$ cat config.mk
export PLATFORM = asap7
export DESIGN_NAME = joystick_mapper_nch
export DESIGN_NICKNAME = d
export VERILOG_FILES = /design/src/rtl/joystick_mapper_nch.sv
export SDC_FILE = /design/constraint.sdc
export NUM_CORES = 1
export LEC_CHECK = 0
export CORE_UTILIZATION = 50
export CORNER = BC
export CTS_BUF_LIST = BUFx4_ASAP7_75t_R
export CTS_CLUSTER_DIAMETER = 40
export DETAILED_ROUTE_END_ITERATION = 7
export DONT_BUFFER_PORTS = 1
export GPL_ROUTABILITY_DRIVEN = 0
export PLACE_DENSITY_LB_ADDON = 0.05
export SYNTH_ARGS = -nofsm -noshare
export SYNTH_HDL_FRONTEND = slang
export SYNTH_SLANG_ARGS = --single-unit
$ cat constraint.sdc
# times in ps, capacitances in fF
create_clock -name clk -period 230 [get_ports clk]
set_input_delay 34.5 -clock clk [delete_from_list [all_inputs] [get_ports clk]]
set_output_delay 34.5 -clock clk [all_outputs]
set_load 10 [all_outputs]
$ cat src/rtl/joystick_mapper_nch.sv
// N-channel joystick mapper: per-channel sync/debounce/autofire with ZXUNO config,
// merged onto the Kempston/Fuller ports and the keyboard column overlay.
module joystick_mapper_nch #(
  parameter int         NUM_CH        = 2,
  parameter int         DEB_CYCLES    = 140000,
  parameter int         DEB_W         = 18,
  parameter logic [7:0] CONF_BASE     = 8'h06,
  parameter logic [7:0] KEMPSTON_ADDR = 8'h1F,
  parameter logic [7:0] FULLER_ADDR   = 8'h7F
) (
  input  logic                  clk,
  input  logic                  reset_n,
  input  logic [15:0]           a,
  input  logic                  iorq_n,
  input  logic                  rd_n,
  input  logic [7:0]            din,
  output logic [7:0]            dout,
  output logic                  oe,
  input  logic [7:0]            zxuno_addr,
  input  logic                  zxuno_regrd,
  input  logic                  zxuno_regwr,
  input  logic [6*NUM_CH-1:0]   joy_in,
  input  logic [4:0]            kbdcol_in,
  output logic [4:0]            kbdcol_out,
  input  logic                  vretrace_n
);

  localparam int              NB       = 6 * NUM_CH;
  localparam logic [DEB_W-1:0] DEB_LAST = DEB_W'(DEB_CYCLES - 1);
  localparam logic [2:0] MODE_KEMP = 3'd1;
  localparam logic [2:0] MODE_SIN1 = 3'd2;
  localparam logic [2:0] MODE_SIN2 = 3'd3;
  localparam logic [2:0] MODE_CURS = 3'd4;
  localparam logic [2:0] MODE_FULL = 3'd5;

  logic [NB-1:0]    sync1_q, sync2_q, stable_q, stable_d;
  logic [DEB_W-1:0] deb_cnt_q [NB];
  logic [DEB_W-1:0] deb_cnt_d [NB];
  logic [7:0]       conf_q [NUM_CH];
  logic [7:0]       conf_d [NUM_CH];
  logic [3:0]       af_cnt_q [NUM_CH];
  logic [3:0]       af_cnt_d [NUM_CH];
  logic [NUM_CH-1:0] phase_q, phase_d;
  logic             vr_q;
  logic             frame_tick_s;

  logic [5:0]        btn_s [NUM_CH];
  logic [3:0]        per_s [NUM_CH];
  logic [NUM_CH-1:0] fire_s, cfg_wr_s, cfg_hit_s;

  logic kemp_sel_s, full_sel_s, kbd_sel_s;
  logic [7:0] kemp_v_s, full_v_s, cfg_v_s;
  logic [4:0] s1_ovl_s, s2_ovl_s, c12_ovl_s, c11_ovl_s, kbd_ovl_s;
  logic unused_a_s;

  assign unused_a_s   = ^{a[15:13], a[10:8]};
  assign frame_tick_s = vretrace_n & ~vr_q;

  // Per-bit debounce: count disagreement cycles, flip the stable value on the last one.
  always_comb begin
    for (int b = 0; b < NB; b++) begin
      stable_d[b]  = stable_q[b];
      deb_cnt_d[b] = '0;
      if (sync2_q[b] != stable_q[b]) begin
        if (deb_cnt_q[b] == DEB_LAST) begin
          stable_d[b]  = sync2_q[b];
          deb_cnt_d[b] = '0;
        end else begin
          deb_cnt_d[b] = deb_cnt_q[b] + DEB_W'(1);
        end
      end else begin
        deb_cnt_d[b] = '0;
      end
    end
  end

  // Per-channel decode of buttons, effective period, fire value and register hits.
  always_comb begin
    for (int ch = 0; ch < NUM_CH; ch++) begin
      btn_s[ch]     = ~stable_q[6*ch +: 6];
      per_s[ch]     = (conf_q[ch][7:4] == 4'd0) ? 4'd1 : conf_q[ch][7:4];
      fire_s[ch]    = btn_s[ch][4] & (conf_q[ch][3] ? phase_q[ch] : 1'b1);
      cfg_wr_s[ch]  = zxuno_regwr & (zxuno_addr == (CONF_BASE + 8'(ch)));
      cfg_hit_s[ch] = zxuno_regrd & (zxuno_addr == (CONF_BASE + 8'(ch)));
    end
  end

  // Config register and autofire engine; a config write restarts the fire cycle.
  always_comb begin
    for (int ch = 0; ch < NUM_CH; ch++) begin
      conf_d[ch]   = conf_q[ch];
      af_cnt_d[ch] = af_cnt_q[ch];
      phase_d[ch]  = phase_q[ch];
      if (cfg_wr_s[ch]) begin
        conf_d[ch]   = din;
        af_cnt_d[ch] = 4'd0;
        phase_d[ch]  = 1'b1;
      end else if (!(conf_q[ch][3] && btn_s[ch][4])) begin
        af_cnt_d[ch] = 4'd0;
        phase_d[ch]  = 1'b1;
      end else if (frame_tick_s) begin
        if (({1'b0, af_cnt_q[ch]} + 5'd1) == {1'b0, per_s[ch]}) begin
          af_cnt_d[ch] = 4'd0;
          phase_d[ch]  = ~phase_q[ch];
        end else begin
          af_cnt_d[ch] = af_cnt_q[ch] + 4'd1;
        end
      end else begin
        af_cnt_d[ch] = af_cnt_q[ch];
      end
    end
  end

  // Merge all channels onto each port/overlay by mode; presses win across channels.
  always_comb begin
    kemp_v_s  = 8'h00;
    full_v_s  = 8'hFF;
    cfg_v_s   = 8'h00;
    s1_ovl_s  = 5'h1F;
    s2_ovl_s  = 5'h1F;
    c12_ovl_s = 5'h1F;
    c11_ovl_s = 5'h1F;
    for (int ch = 0; ch < NUM_CH; ch++) begin
      cfg_v_s = cfg_v_s | (conf_q[ch] & {8{cfg_hit_s[ch]}});
      case (conf_q[ch][2:0])
        MODE_KEMP: kemp_v_s = kemp_v_s | {2'b00, btn_s[ch][5], fire_s[ch], btn_s[ch][3:0]};
        MODE_FULL: full_v_s = full_v_s & {~fire_s[ch], ~btn_s[ch][5], 2'b11,
                                          ~btn_s[ch][0], ~btn_s[ch][1], ~btn_s[ch][2], ~btn_s[ch][3]};
        MODE_SIN1: s1_ovl_s = s1_ovl_s & {~btn_s[ch][1], ~btn_s[ch][0], ~btn_s[ch][2],
                                          ~btn_s[ch][3], ~fire_s[ch]};
        MODE_SIN2: s2_ovl_s = s2_ovl_s & {~fire_s[ch], ~btn_s[ch][3], ~btn_s[ch][2],
                                          ~btn_s[ch][0], ~btn_s[ch][1]};
        MODE_CURS: begin
          c12_ovl_s = c12_ovl_s & {~btn_s[ch][2], ~btn_s[ch][3], ~btn_s[ch][0],
                                   ~btn_s[ch][5], ~fire_s[ch]};
          c11_ovl_s = c11_ovl_s & {~btn_s[ch][1], 4'b1111};
        end
        default: kemp_v_s = kemp_v_s;
      endcase
    end
    kbd_ovl_s = kbdcol_in
              & (a[12] ? 5'h1F : (s1_ovl_s & c12_ovl_s))
              & (a[11] ? 5'h1F : (s2_ovl_s & c11_ovl_s));
  end

  assign kemp_sel_s = ~iorq_n & ~rd_n & (a[7:0] == KEMPSTON_ADDR);
  assign full_sel_s = ~iorq_n & ~rd_n & (a[7:0] == FULLER_ADDR);
  assign kbd_sel_s  = ~iorq_n & ~rd_n & ~a[0] & ~kemp_sel_s & ~full_sel_s;

  // Read-path priority: config register, Kempston, Fuller, keyboard overlay.
  always_comb begin
    dout       = 8'hFF;
    oe         = 1'b0;
    kbdcol_out = kbdcol_in;
    if (|cfg_hit_s) begin
      dout = cfg_v_s;
      oe   = 1'b1;
    end else if (kemp_sel_s) begin
      dout = kemp_v_s;
      oe   = 1'b1;
    end else if (full_sel_s) begin
      dout = full_v_s;
      oe   = 1'b1;
    end else if (kbd_sel_s) begin
      kbdcol_out = kbd_ovl_s;
    end else begin
      kbdcol_out = kbdcol_in;
    end
  end

  // State registers with synchronous active-low reset.
  always_ff @(posedge clk) begin
    if (!reset_n) begin
      sync1_q  <= '1;
      sync2_q  <= '1;
      stable_q <= '1;
      phase_q  <= '1;
      vr_q     <= 1'b1;
      for (int b = 0; b < NB; b++) begin
        deb_cnt_q[b] <= '0;
      end
      for (int ch = 0; ch < NUM_CH; ch++) begin
        af_cnt_q[ch] <= 4'd0;
        conf_q[ch]   <= (ch == 0) ? 8'h41 : ((ch == 1) ? 8'h42 : 8'h40);
      end
    end else begin
      sync1_q  <= joy_in;
      sync2_q  <= sync1_q;
      stable_q <= stable_d;
      phase_q  <= phase_d;
      vr_q     <= vretrace_n;
      for (int b = 0; b < NB; b++) begin
        deb_cnt_q[b] <= deb_cnt_d[b];
      end
      for (int ch = 0; ch < NUM_CH; ch++) begin
        af_cnt_q[ch] <= af_cnt_d[ch];
        conf_q[ch]   <= conf_d[ch];
      end
    end
  end

endmodule

==> results by group, run 1 <==
Route
  – Detail Route Antenna Nets: 0
  – DR DRC count: 0
  – WL/cell: 1.76 µm
  – M3 WL post-DR: 1410 µm
  – First-pass DRT Iterations: 4
  – Vias per cell: 6.89
  – M4 wire length: 215 µm
  – Drt total wl: 3100 µm
  – Vias: 12.1k
  – M2 Wirelength: 1350 µm
  – Iteration-0 DRC Markers: 227

Global routing
  – First-pass GRT wire length: 5110 µm
  – Number of global-route vias before repair: 11.5k
  – Grt ovf: 0
  – Largest net degree at the start of global routing: 68
  – Gr usage total: 0.0837

Yosys
  – Synth cell types: 35
  – Syn avg cell area: 0.136 µm²
  – Seq/Total Area, Yosys: 0.446
  – Post-Syn Instances: 1345
  – Netlist Area Pre-Place: 182 µm²
  – Syn_nets: 1401
  – #FFs+latches synth: 279
  – Ys Warns: 1

Timing
  – Final Max Tran Viols: 0
  – Fin Setup TNS: -532 ps
  – Final worst slack: -45.2 ps
  – RSZ-0062 raised after global routing: true
  – Clock Skew: 5.22 ps
  – Slew headroom: 0.544
  – Final Hold Violating Endpoints: 0
  – WHS: 4.82 ps
  – Final Setup Violations: 13
  – Fmax achieved: 3.63 GHz
  – Slew @ Worst Pin: 146 ps
  – Min Tclk post-route: 275 ps
  – Period utilization: 1.20

Floorplanning
  – Die ar.: 445 µm²
  – I/O pin count: 70
  – Die width: 21.1 µm
  – Starting density of the core: 0.506
  – Row count: 70
  – Die height: 21.1 µm
  – Core area: 360 µm²

Flow run
  – Max-Cap Viols: 0

Power and ir drop
  – Clk pwr share: 0.419
  – Sequential share of power: 0.549
  – Sw Pwr: 0.000729 W
  – Power density cells: 15800 nW/µm²
  – Pleak: 147 nW
  – Logic pwr share: 0.032
  – Int Power: 0.00263 W
  – Max VDD drop: 4.43 mV
  – Switching Share: 0.217

Cells and area
  – Nets: 1649
  – Syn-to-layout area delta: 16.4%
  – Share of cells above drive strength 1: 0.353
  – Commonest cells after routing, fill and taps aside: DFFHQNx1 (277), NAND2x1 (204), AND3x1 (191)
  – Layout Cells excl Fill: 1761
  – Final core occ: 0.589
  – Leading cell type in the layout, fill and taps excluded: DFFHQNx1
  – Inserted Diodes: 0
  – Number of fill cells: 1943

Clock tree
  – CTS tree: done
  – Num CTS Buffers: 50
  – H-tree levels: 2
  – Clk Latency, worst-skew pair: 74 ps
  – Worst-path clk slew: 13 ps
  – Clock Tree Buf Depth: 3
  – Clock Tree Root: BUFx4
  – Num Clock Sinks: 279

Placement
  – IO buf count: 0
  – HPWL after DPL: 2090 µm
  – DP Cell Count: 1567
  – Setup WS pre-CTS: -5.59 ps

Min path
  – Min-Delay Path Class: input pin to flop

Worst setup path
  – Setup crit end: dout[3]
  – Crit. End Element: output port
  – CP Launch Type: flop
  – Worst Path Arrival: 241 ps
  – Reg2reg setup slack: 2 ps
  – Reg2reg start: deb_cnt_q[2][21]$_SDFF_PP0_
  – WS Path Type: flop to output port
  – FF-to-FF End: deb_cnt_q[2][34]$_SDFF_PP0_
  – Register-to-Register Path Depth: 6
  – Crit. Startpoint: conf_q[0][0]$_SDFFE_PN1P_
  – Worst EP required: 196 ps
  – Crit Path Max Fanout: 6

Outcome
  – Run status: complete, but fails checks
  – Failing checks: negative setup slack
[synth_stat cells]
cell / n / share of area
OR5x1: 30 / 0.019
AO21x1: 14 / 0.0067
OR3x4: 2 / 0.0014
BUFx3: 1 / 0.00048
AOI21x1: 3 / 0.0019
OA21x2: 10 / 0.0056
AND4x1: 25 / 0.014
OR5x2: 1 / 0.00072
OR2x4: 4 / 0.0026
AOI22x1: 12 / 0.0096
AO221x1: 6 / 0.0048
OAI22x1: 2 / 0.0016
BUFx2: 45 / 0.018
OR4x2: 1 / 0.00064
NAND3x1: 1 / 0.00088
OA22x2: 7 / 0.0056
NOR3x1: 1 / 0.00088
OR2x2: 60 / 0.029
OA211x2: 18 / 0.012
XOR2x2: 54 / 0.048
OR3x2: 1 / 0.00056
AOI221x1: 3 / 0.0034
OAI21x1: 50 / 0.032
XNOR2x2: 17 / 0.015
DFFHQNx1: 279 / 0.45
AND5x1: 5 / 0.0032
INVx1: 82 / 0.020
OR3x1: 90 / 0.043
NOR2x1: 20 / 0.0096
AND3x1: 201 / 0.096
AND3x2: 1 / 0.00056
OR4x1: 26 / 0.015
AO22x1: 9 / 0.0065
AND2x2: 60 / 0.029
NAND2x1: 204 / 0.098
[cell families after synthesis]
| kind of cell | count (synthesis) | synth area share |
|---|---|---|
| buffers and inverters | 128 | 0.0382 |
| AO/OA/AOI/OAI | 134 | 0.0892 |
| AND/OR/NAND/NOR | 733 | 0.364 |
| XOR/XNOR | 71 | 0.0625 |
| flip-flops | 279 | 0.446 |
[through the flow]
stage	power, W	area, µm²
after floorplan	0.00197	182
after global placement	0.00196	195
after detailed placement	0.00196	195
after CTS	0.00338	212
after global routing	0.00345	212
final	0.00336	212
[worst min-delay path by stage]
| stage | startpoint | to | slack (ps) | depth (start not counted) |
|---|---|---|---|---|
| floorplan | sync1_q[0]$_SDFF_PN1_ | sync2_q[0]$_SDFF_PN1_ | 30 | 1 |
| global placement | sync1_q[2]$_SDFF_PN1_ | sync2_q[2]$_SDFF_PN1_ | 31 | 1 |
| detailed placement | sync1_q[6]$_SDFF_PN1_ | sync2_q[6]$_SDFF_PN1_ | 31 | 1 |
| CTS | joy_in[8] | sync1_q[8]$_SDFF_PN1_ | 0.4 | 6 |
| global route | joy_in[5] | sync1_q[5]$_SDFF_PN1_ | 0.3 | 6 |
| finish | joy_in[5] | sync1_q[5]$_SDFF_PN1_ | 5 | 6 |
[power by group through the flow]
stage / clock network [W] / logic (W) / registers (W)
floorplan: 0 / 0.0000602 / 0.00190
global placement: 0 / 0.0000604 / 0.00190
detailed placement: 0 / 0.0000607 / 0.00190
CTS: 0.00143 / 0.000107 / 0.00184
global route: 0.00149 / 0.000112 / 0.00184
finish: 0.00141 / 0.000107 / 0.00184
[sequential cells by signal (all words and copies together), names as in the netlist]
register	flops
stable_q	12
vr_q	1
sync2_q	12
deb_cnt_q	216
phase_q	2
sync1_q	12
conf_q	16
af_cnt_q	8
[worst max-delay path, cell delays in order (launching register included)]
cell and delay (ps):
DFFHQNx1 44, INVx1 19, AND3x2 29, AO22x1 20, AO221x1 24, NAND2x1 11, BUFx6f 18
[repair_timing]
item / 4_1_cts / 5_1_grt
endpoints found under the setup margin: 15 / 14
setup buffers: 10 / 0
hold buffers: 103 / 1
hold endpoints to repair: 102 / 1
pin swaps: 5 / 2
[routing by layer]
layer	global-route usage	share of wire
M2	0.202	0.44
M3	0.155	0.46
M4	0.0246	0.069
M5	0.0298	0.038
M6	0	0
M7	0	0
[layout make-up]
class	instances	area (µm²)	share of cell area
clock buffer	71	7.25	0.0341
clock inverter	9	0.569	0.00268
inverter	82	3.62	0.0170
multi-input combinational	938	95.0	0.448
sequential	279	81.4	0.383
tap	140	4.08	0.0192
timing repair buffer	242	20.3	0.0958
Note: power is estimated with default switching activity, not from simulation.
==> inputs of run 2 (changes only) <==
--- a/config.mk
+++ b/config.mk
@@ -5,7 +5,7 @@
 export SDC_FILE = /design/constraint.sdc
 export NUM_CORES = 1
 export LEC_CHECK = 0
-export CORE_UTILIZATION = 50
+export CORE_UTILIZATION = 39
 export CORNER = BC
 export CTS_BUF_LIST = BUFx4_ASAP7_75t_R
 export CTS_CLUSTER_DIAMETER = 40
==> run 2 against run 1 <==
Compared with the run above:
- the run still ends with negative setup slack unresolved
- sequential power barely moved
- clock-buffer cell count is 2 higher
- wire length is 7.0% higher
- first-iteration DRC count is 28% lower
- largest power group unchanged
- highest routed layer unchanged
==> results by group, run 2 (synthesis results as in run 1) <==
Clock tree
  – Num Clock Sinks: 279
  – Clock Tree Root: BUFx4
  – H-tree levels: 2
  – Num CTS Buffers: 50
  – CTS tree: done
  – Worst-path clk slew: 15 ps
  – Clk Latency, worst-skew pair: 74 ps
  – Clock Tree Buf Depth: 3

Power and ir drop
  – Pleak: 148 nW
  – Clk pwr share: 0.426
  – Sequential share of power: 0.542
  – Power density cells: 15900 nW/µm²
  – Pwr Total: 0.00340 W
  – Int Power: 0.00265 W
  – Max VDD drop: 7.00 mV
  – Switching Share: 0.220
  – Logic pwr share: 0.032
  – Sw Pwr: 0.000748 W

Cells and area
  – Layout Cells excl Fill: 1788
  – Inserted Diodes: 0
  – Share of cells above drive strength 1: 0.361
  – Syn-to-layout area delta: 17.2%
  – Leading cell type in the layout, fill and taps excluded: DFFHQNx1
  – Biggest register: deb_cnt_q
  – Nets: 1652
  – Largest regs: deb_cnt_q x216, conf_q x16
  – Max FFs per register: 216
  – Number of fill cells: 2409
  – Commonest cells after routing, fill and taps aside: DFFHQNx1 (275), NAND2x1 (204), AND3x1 (191)

Worst setup path
  – CP Launch Type: flop
  – WS Path Type: flop to output port
  – Critical Path Most Common Cell: OA21x2
  – FF-to-FF End: deb_cnt_q[2][34]$_SDFF_PP0_
  – Worst-path cell chain: INVx1 -> AND3x4 -> AOI22x1 -> AO21x1 -> OA21x2 -> OA21x2
  – Worst EP required: 196 ps
  – Reg2reg setup slack: 7 ps
  – Crit. End Element: output port
  – CP peak stage delay: 49 ps
  – Register-to-Register Path Depth: 6
  – Reg2reg start: deb_cnt_q[2][18]$_SDFF_PP0_
  – Slowest cell on crit path: DFFHQNx2
  – Worst Path Arrival: 239 ps
  – Crit Path Max Fanout: 5

Global routing
  – Number of global-route vias before repair: 11.6k
  – Grt ovf: 0
  – Gr usage total: 0.0717
  – Largest net degree at the start of global routing: 59
  – First-pass GRT wire length: 5370 µm

Timing
  – Period utilization: 1.19
  – Fmax achieved: 3.66 GHz
  – Final Hold Violating Endpoints: 0
  – Clock Skew: 4.66 ps
  – Final worst slack: -43.0 ps
  – Slew @ Worst Pin: 145 ps
  – Final Max Tran Viols: 0
  – RSZ-0062 raised after global routing: true
  – Slew headroom: 0.548
  – Min Tclk post-route: 273 ps
  – Final Setup Violations: 13

Placement
  – IO buf count: 0
  – HPWL after DPL: 2230 µm
  – DP Cell Count: 1591

Floorplanning
  – I/O pin count: 70
  – Die width: 23.6 µm
  – Row count: 79
  – Core area: 460 µm²
  – Die ar.: 558 µm²
  – Die height: 23.6 µm
  – Starting density of the core: 0.397

Route
  – Vias per cell: 6.76
  – Iteration-0 DRC Markers: 164
  – Drt total wl: 3310 µm
  – WL/cell: 1.85 µm
  – First-pass DRT Iterations: 4
  – Vias: 12.1k
  – DR DRC count: 0
  – Detail Route Antenna Nets: 0

Min path
  – Hold Path Sink: conf_q[0][15]$_SDFFE_PN0P_
  – Hold path startpoint: din[7]
  – Min-Delay Path Class: input pin to flop
  – Hold Path Stages: 4

Outcome
  – Failing checks: negative setup slack
  – Run status: complete, but fails checks

Flow run
  – Max-Cap Viols: 0
==> run 2: changes by cell type in the layout (fill, tap and decap cells not counted), sizes merged <==
cell | previous run | this run
BUF | 313 | 318
INV | 91 | 95
==> run 2: layer usage <==
metal  GRT usage  up-vias  routed length, µm  share of wire
M7             0        -                  0              0
M6             0        0                  0              0
M5        0.0241        0                132          0.040
M4        0.0216      101                187          0.056
M3         0.135      307               1500           0.45
M2         0.172     6525               1490           0.45
M1             -     5150                  -              -
==> run 2: worst max-delay path by stage <==
| stage | start | end | depth (start not counted) |
|---|---|---|---|
| detailed placement | deb_cnt_q[2][18]$_SDFF_PP0_ | deb_cnt_q[2][34]$_SDFF_PP0_ | 6 |
| CTS | conf_q[0][2]$_SDFFE_PN0P_ | kbdcol_out[3] | 5 |
| global placement | deb_cnt_q[2][18]$_SDFF_PP0_ | deb_cnt_q[2][34]$_SDFF_PP0_ | 6 |
| global route | conf_q[0][0]$_SDFFE_PN1P_ | kbdcol_out[4] | 6 |
| floorplan | deb_cnt_q[2][18]$_SDFF_PP0_ | deb_cnt_q[2][34]$_SDFF_PP0_ | 6 |
| finish | conf_q[0][9]$_SDFFE_PN1P_ | kbdcol_out[1] | 6 |
==> run 2: what timing repair did <==
item	in CTS	in global routing
hold buffers	102	3
setup endpoints to repair	13	13
setup buffers	3	3
pin swaps	0	11
endpoints found under the hold margin	73	3
==> run 2: power by group through the flow <==
stage / sequential [W] / combinational (W) / clock (W)
after floorplan: 0.00190 / 0.0000602 / 0
after global placement: 0.00190 / 0.0000619 / 0
after detailed placement: 0.00190 / 0.0000619 / 0
after CTS: 0.00184 / 0.000108 / 0.00149
after global routing: 0.00184 / 0.000114 / 0.00156
final: 0.00184 / 0.000108 / 0.00145
==> run 2: cell type report <==
type,instances,area (µm²),share of cell area
Multi-Input combinational cell,938,95.1,0.445
Sequential cell,279,81.4,0.381
Timing Repair Buffer,245,20.8,0.0972
Clock buffer,73,7.45,0.0349
Tap cell,158,4.61,0.0216
Inverter,82,3.65,0.0171
Clock inverter,13,0.758,0.00355
==> run 2: through the flow <==
| stage | utilization | cell area, µm² | hold slack, ps | setup WS [ps] | setup TNS (ps) |
|---|---|---|---|---|---|
| after global routing | 0.465 | 214 | 0.542 | -56.6 | -690 |
| after global placement | 0.427 | 196 | 30.6 | 2.93 | 0 |
| after floorplan | - | 182 | 30.4 | -30.5 | -172 |
| after CTS | 0.463 | 213 | 0.435 | -52.5 | -624 |
| final | 0.465 | 214 | 6.68 | -43.0 | -520 |
| after detailed placement | 0.427 | 196 | 30.6 | 2.15 | 0 |
==> run 2: worst max-delay path: cells and delay by family (launching register included) <==
kind	cells	cell delay [ps]
buffers and inverters	1	16
flip-flops	1	49
AND/OR/NAND/NOR	1	26
AO/OA/AOI/OAI	4	71
==> inputs of run 3 (changes only) <==
--- a/config.mk
+++ b/config.mk
@@ -7,7 +7,7 @@
 export LEC_CHECK = 0
 export CORE_UTILIZATION = 39
 export CORNER = BC
-export CTS_BUF_LIST = BUFx4_ASAP7_75t_R
+export CTS_BUF_LIST = BUFx16f_ASAP7_75t_R
 export CTS_CLUSTER_DIAMETER = 40
 export DETAILED_ROUTE_END_ITERATION = 7
 export DONT_BUFFER_PORTS = 1
==> run 3 against run 2 <==
Compared with the run above:
- the run still ends with negative setup slack unresolved
- critical path depth stayed put
- final cell count shrank 5.1%
- first-iteration DRC count is 26% higher
- setup slack improved by 16 ps
- combinational power decreased by 11%
- die area stayed put
- flip-flop and latch count is the same
- critical path type unchanged
- critical endpoint is now dout[0]
- highest routed layer unchanged
==> results by group, run 3 (synthesis results as in run 1) <==
Outcome
  – Run status: complete, but fails checks
  – Failing checks: negative setup slack

Global routing
  – First-pass GRT wire length: 5260 µm
  – Gr usage total: 0.0699
  – Grt ovf: 0
  – Largest net degree at the start of global routing: 34
  – Number of global-route vias before repair: 11.1k

Cells and area
  – Commonest cells after routing, fill and taps aside: DFFHQNx1 (275), NAND2x1 (204), AND3x1 (191)
  – FF+latch area: 81.4 µm²
  – Syn-to-layout area delta: 14.7%
  – Final core occ: 0.455
  – Number of fill cells: 2321
  – Share of cells above drive strength 1: 0.321
  – Inserted Diodes: 0
  – Leading cell type in the layout, fill and taps excluded: DFFHQNx1
  – Largest regs: deb_cnt_q x216, conf_q x16
  – Biggest register: deb_cnt_q
  – Max FFs per register: 216
  – Nets: 1584
  – Multi-input gate area: 95.0 µm²

Clock tree
  – Clock Tree Buf Depth: 3
  – CTS tree: done
  – Num Clock Sinks: 279
  – H-tree levels: 1
  – Clock Tree Root: BUFx16f
  – Num CTS Buffers: 17
  – Clk Latency, worst-skew pair: 58 ps
  – Worst-path clk slew: 13 ps

Power and ir drop
  – Pleak: 146 nW
  – Power density cells: 15800 nW/µm²
  – Max VDD drop: 11.9 mV

Floorplanning
  – Starting density of the core: 0.397
  – I/O pin count: 70
  – Core area: 460 µm²
  – Die height: 23.6 µm
  – Die width: 23.6 µm
  – Row count: 79
  – Die ar.: 558 µm²

Timing
  – Final Max Tran Viols: 0
  – WHS: 4.70 ps
  – Fmax achieved: 3.90 GHz
  – Period utilization: 1.12
  – Fin Setup TNS: -295 ps
  – Final Setup Violations: 13
  – Final worst slack: -26.7 ps
  – Clock Skew: 6.04 ps
  – Slew headroom: 0.438
  – RSZ-0062 raised after global routing: true
  – Min Tclk post-route: 257 ps
  – Slew @ Worst Pin: 180 ps
  – Final Hold Violating Endpoints: 0

Worst setup path
  – WS Path Type: flop to output port
  – Worst Path Arrival: 222 ps
  – Reg2reg setup slack: 4 ps
  – Crit Path Max Fanout: 6
  – Reg2reg start: deb_cnt_q[2][18]$_SDFF_PP0_
  – Register-to-Register Path Depth: 6
  – Worst EP required: 196 ps
  – Crit. End Element: output port
  – FF-to-FF End: deb_cnt_q[2][34]$_SDFF_PP0_
  – CP Launch Type: flop
  – Crit. Startpoint: conf_q[0][9]$_SDFFE_PN1P_

Placement
  – HPWL after DPL: 2230 µm
  – IO buf count: 0

Route
  – WL/cell: 1.93 µm
  – DR DRC count: 0
  – Vias: 11.7k
  – Detail Route Antenna Nets: 0
  – First-pass DRT Iterations: 4
  – Vias per cell: 6.93
  – Drt total wl: 3270 µm
  – Iteration-0 DRC Markers: 206

Min path
  – Hold path startpoint: din[0]
  – Min-Delay Path Class: input pin to flop
  – Hold Path Stages: 2
  – Hold Path Sink: conf_q[0][8]$_SDFFE_PN0P_

Flow run
  – Max-Cap Viols: 0
[run 3: cell types whose count changed in the layout (fill, tap and decap cells not counted), moves of 3 or more]
cell,before,now
BUFx2,104,68
BUFx4,73,0
INVx1,78,81
BUFx16f,0,17
INVx3,0,3
INVx2,17,10
[run 3: stage by stage]
step / cell area, µm² / total power [W] / cells / setup WS (ps)
final: 209 / 0.00330 / 1696 / -26.7
after global routing: 209 / 0.00338 / 1696 / -33.3
after CTS: 208 / 0.00333 / 1691 / -31.3
after detailed placement: 196 / 0.00196 / 1591 / 2.15
after global placement: 196 / 0.00196 / 1591 / 2.93
after floorplan: 182 / 0.00197 / 1345 / -30.5
[run 3: what timing repair did]
action	4_1_cts	5_1_grt
endpoints found under the hold margin	55	0
setup buffers	3	5
gates resized for setup	21	9
pin swaps	0	14
hold buffers	68	0
setup endpoints to repair	13	13
[run 3: worst max path at each step]
stage | to | depth (start not counted)
detailed placement | deb_cnt_q[2][34]$_SDFF_PP0_ | 6
floorplan | deb_cnt_q[2][34]$_SDFF_PP0_ | 6
finish | dout[0] | 6
CTS | kbdcol_out[3] | 5
global placement | deb_cnt_q[2][34]$_SDFF_PP0_ | 6
global route | dout[3] | 6
[run 3: metal layers]
layer,vias to the layer above,global-route usage,routed length (µm)
M7,-,0,0
M6,0,0,0
M5,0,0.0147,103
M4,65,0.0175,166
M3,279,0.136,1500
M2,6414,0.173,1500
M1,4990,-,-
[run 3: critical path, stage by stage, from the launching register on]
cell and delay [ps]:
DFFHQNx2 49, BUFx3 19, AND3x2 17, AO22x1 21, AO221x1 25, NAND2x1 14
BUFx6f 19
[run 3: layout make-up]
type                       count  share of cell area
tap                          158              0.0220
clock inverter                12             0.00335
timing repair buffer         210              0.0868
clock buffer                  17              0.0261
multi-input combinational    938               0.455
inverter                      82              0.0174
sequential                   279               0.390
[run 3: power by group]
part / total [W] / internal [W] / switching (W) / leakage [nW]
Clock: 0.00136 / 0.000692 / 0.000666 / 5.94
Sequential: 0.00184 / 0.00184 / 0.00000574 / 44.7
Combinational: 0.0000959 / 0.0000435 / 0.0000523 / 95.9
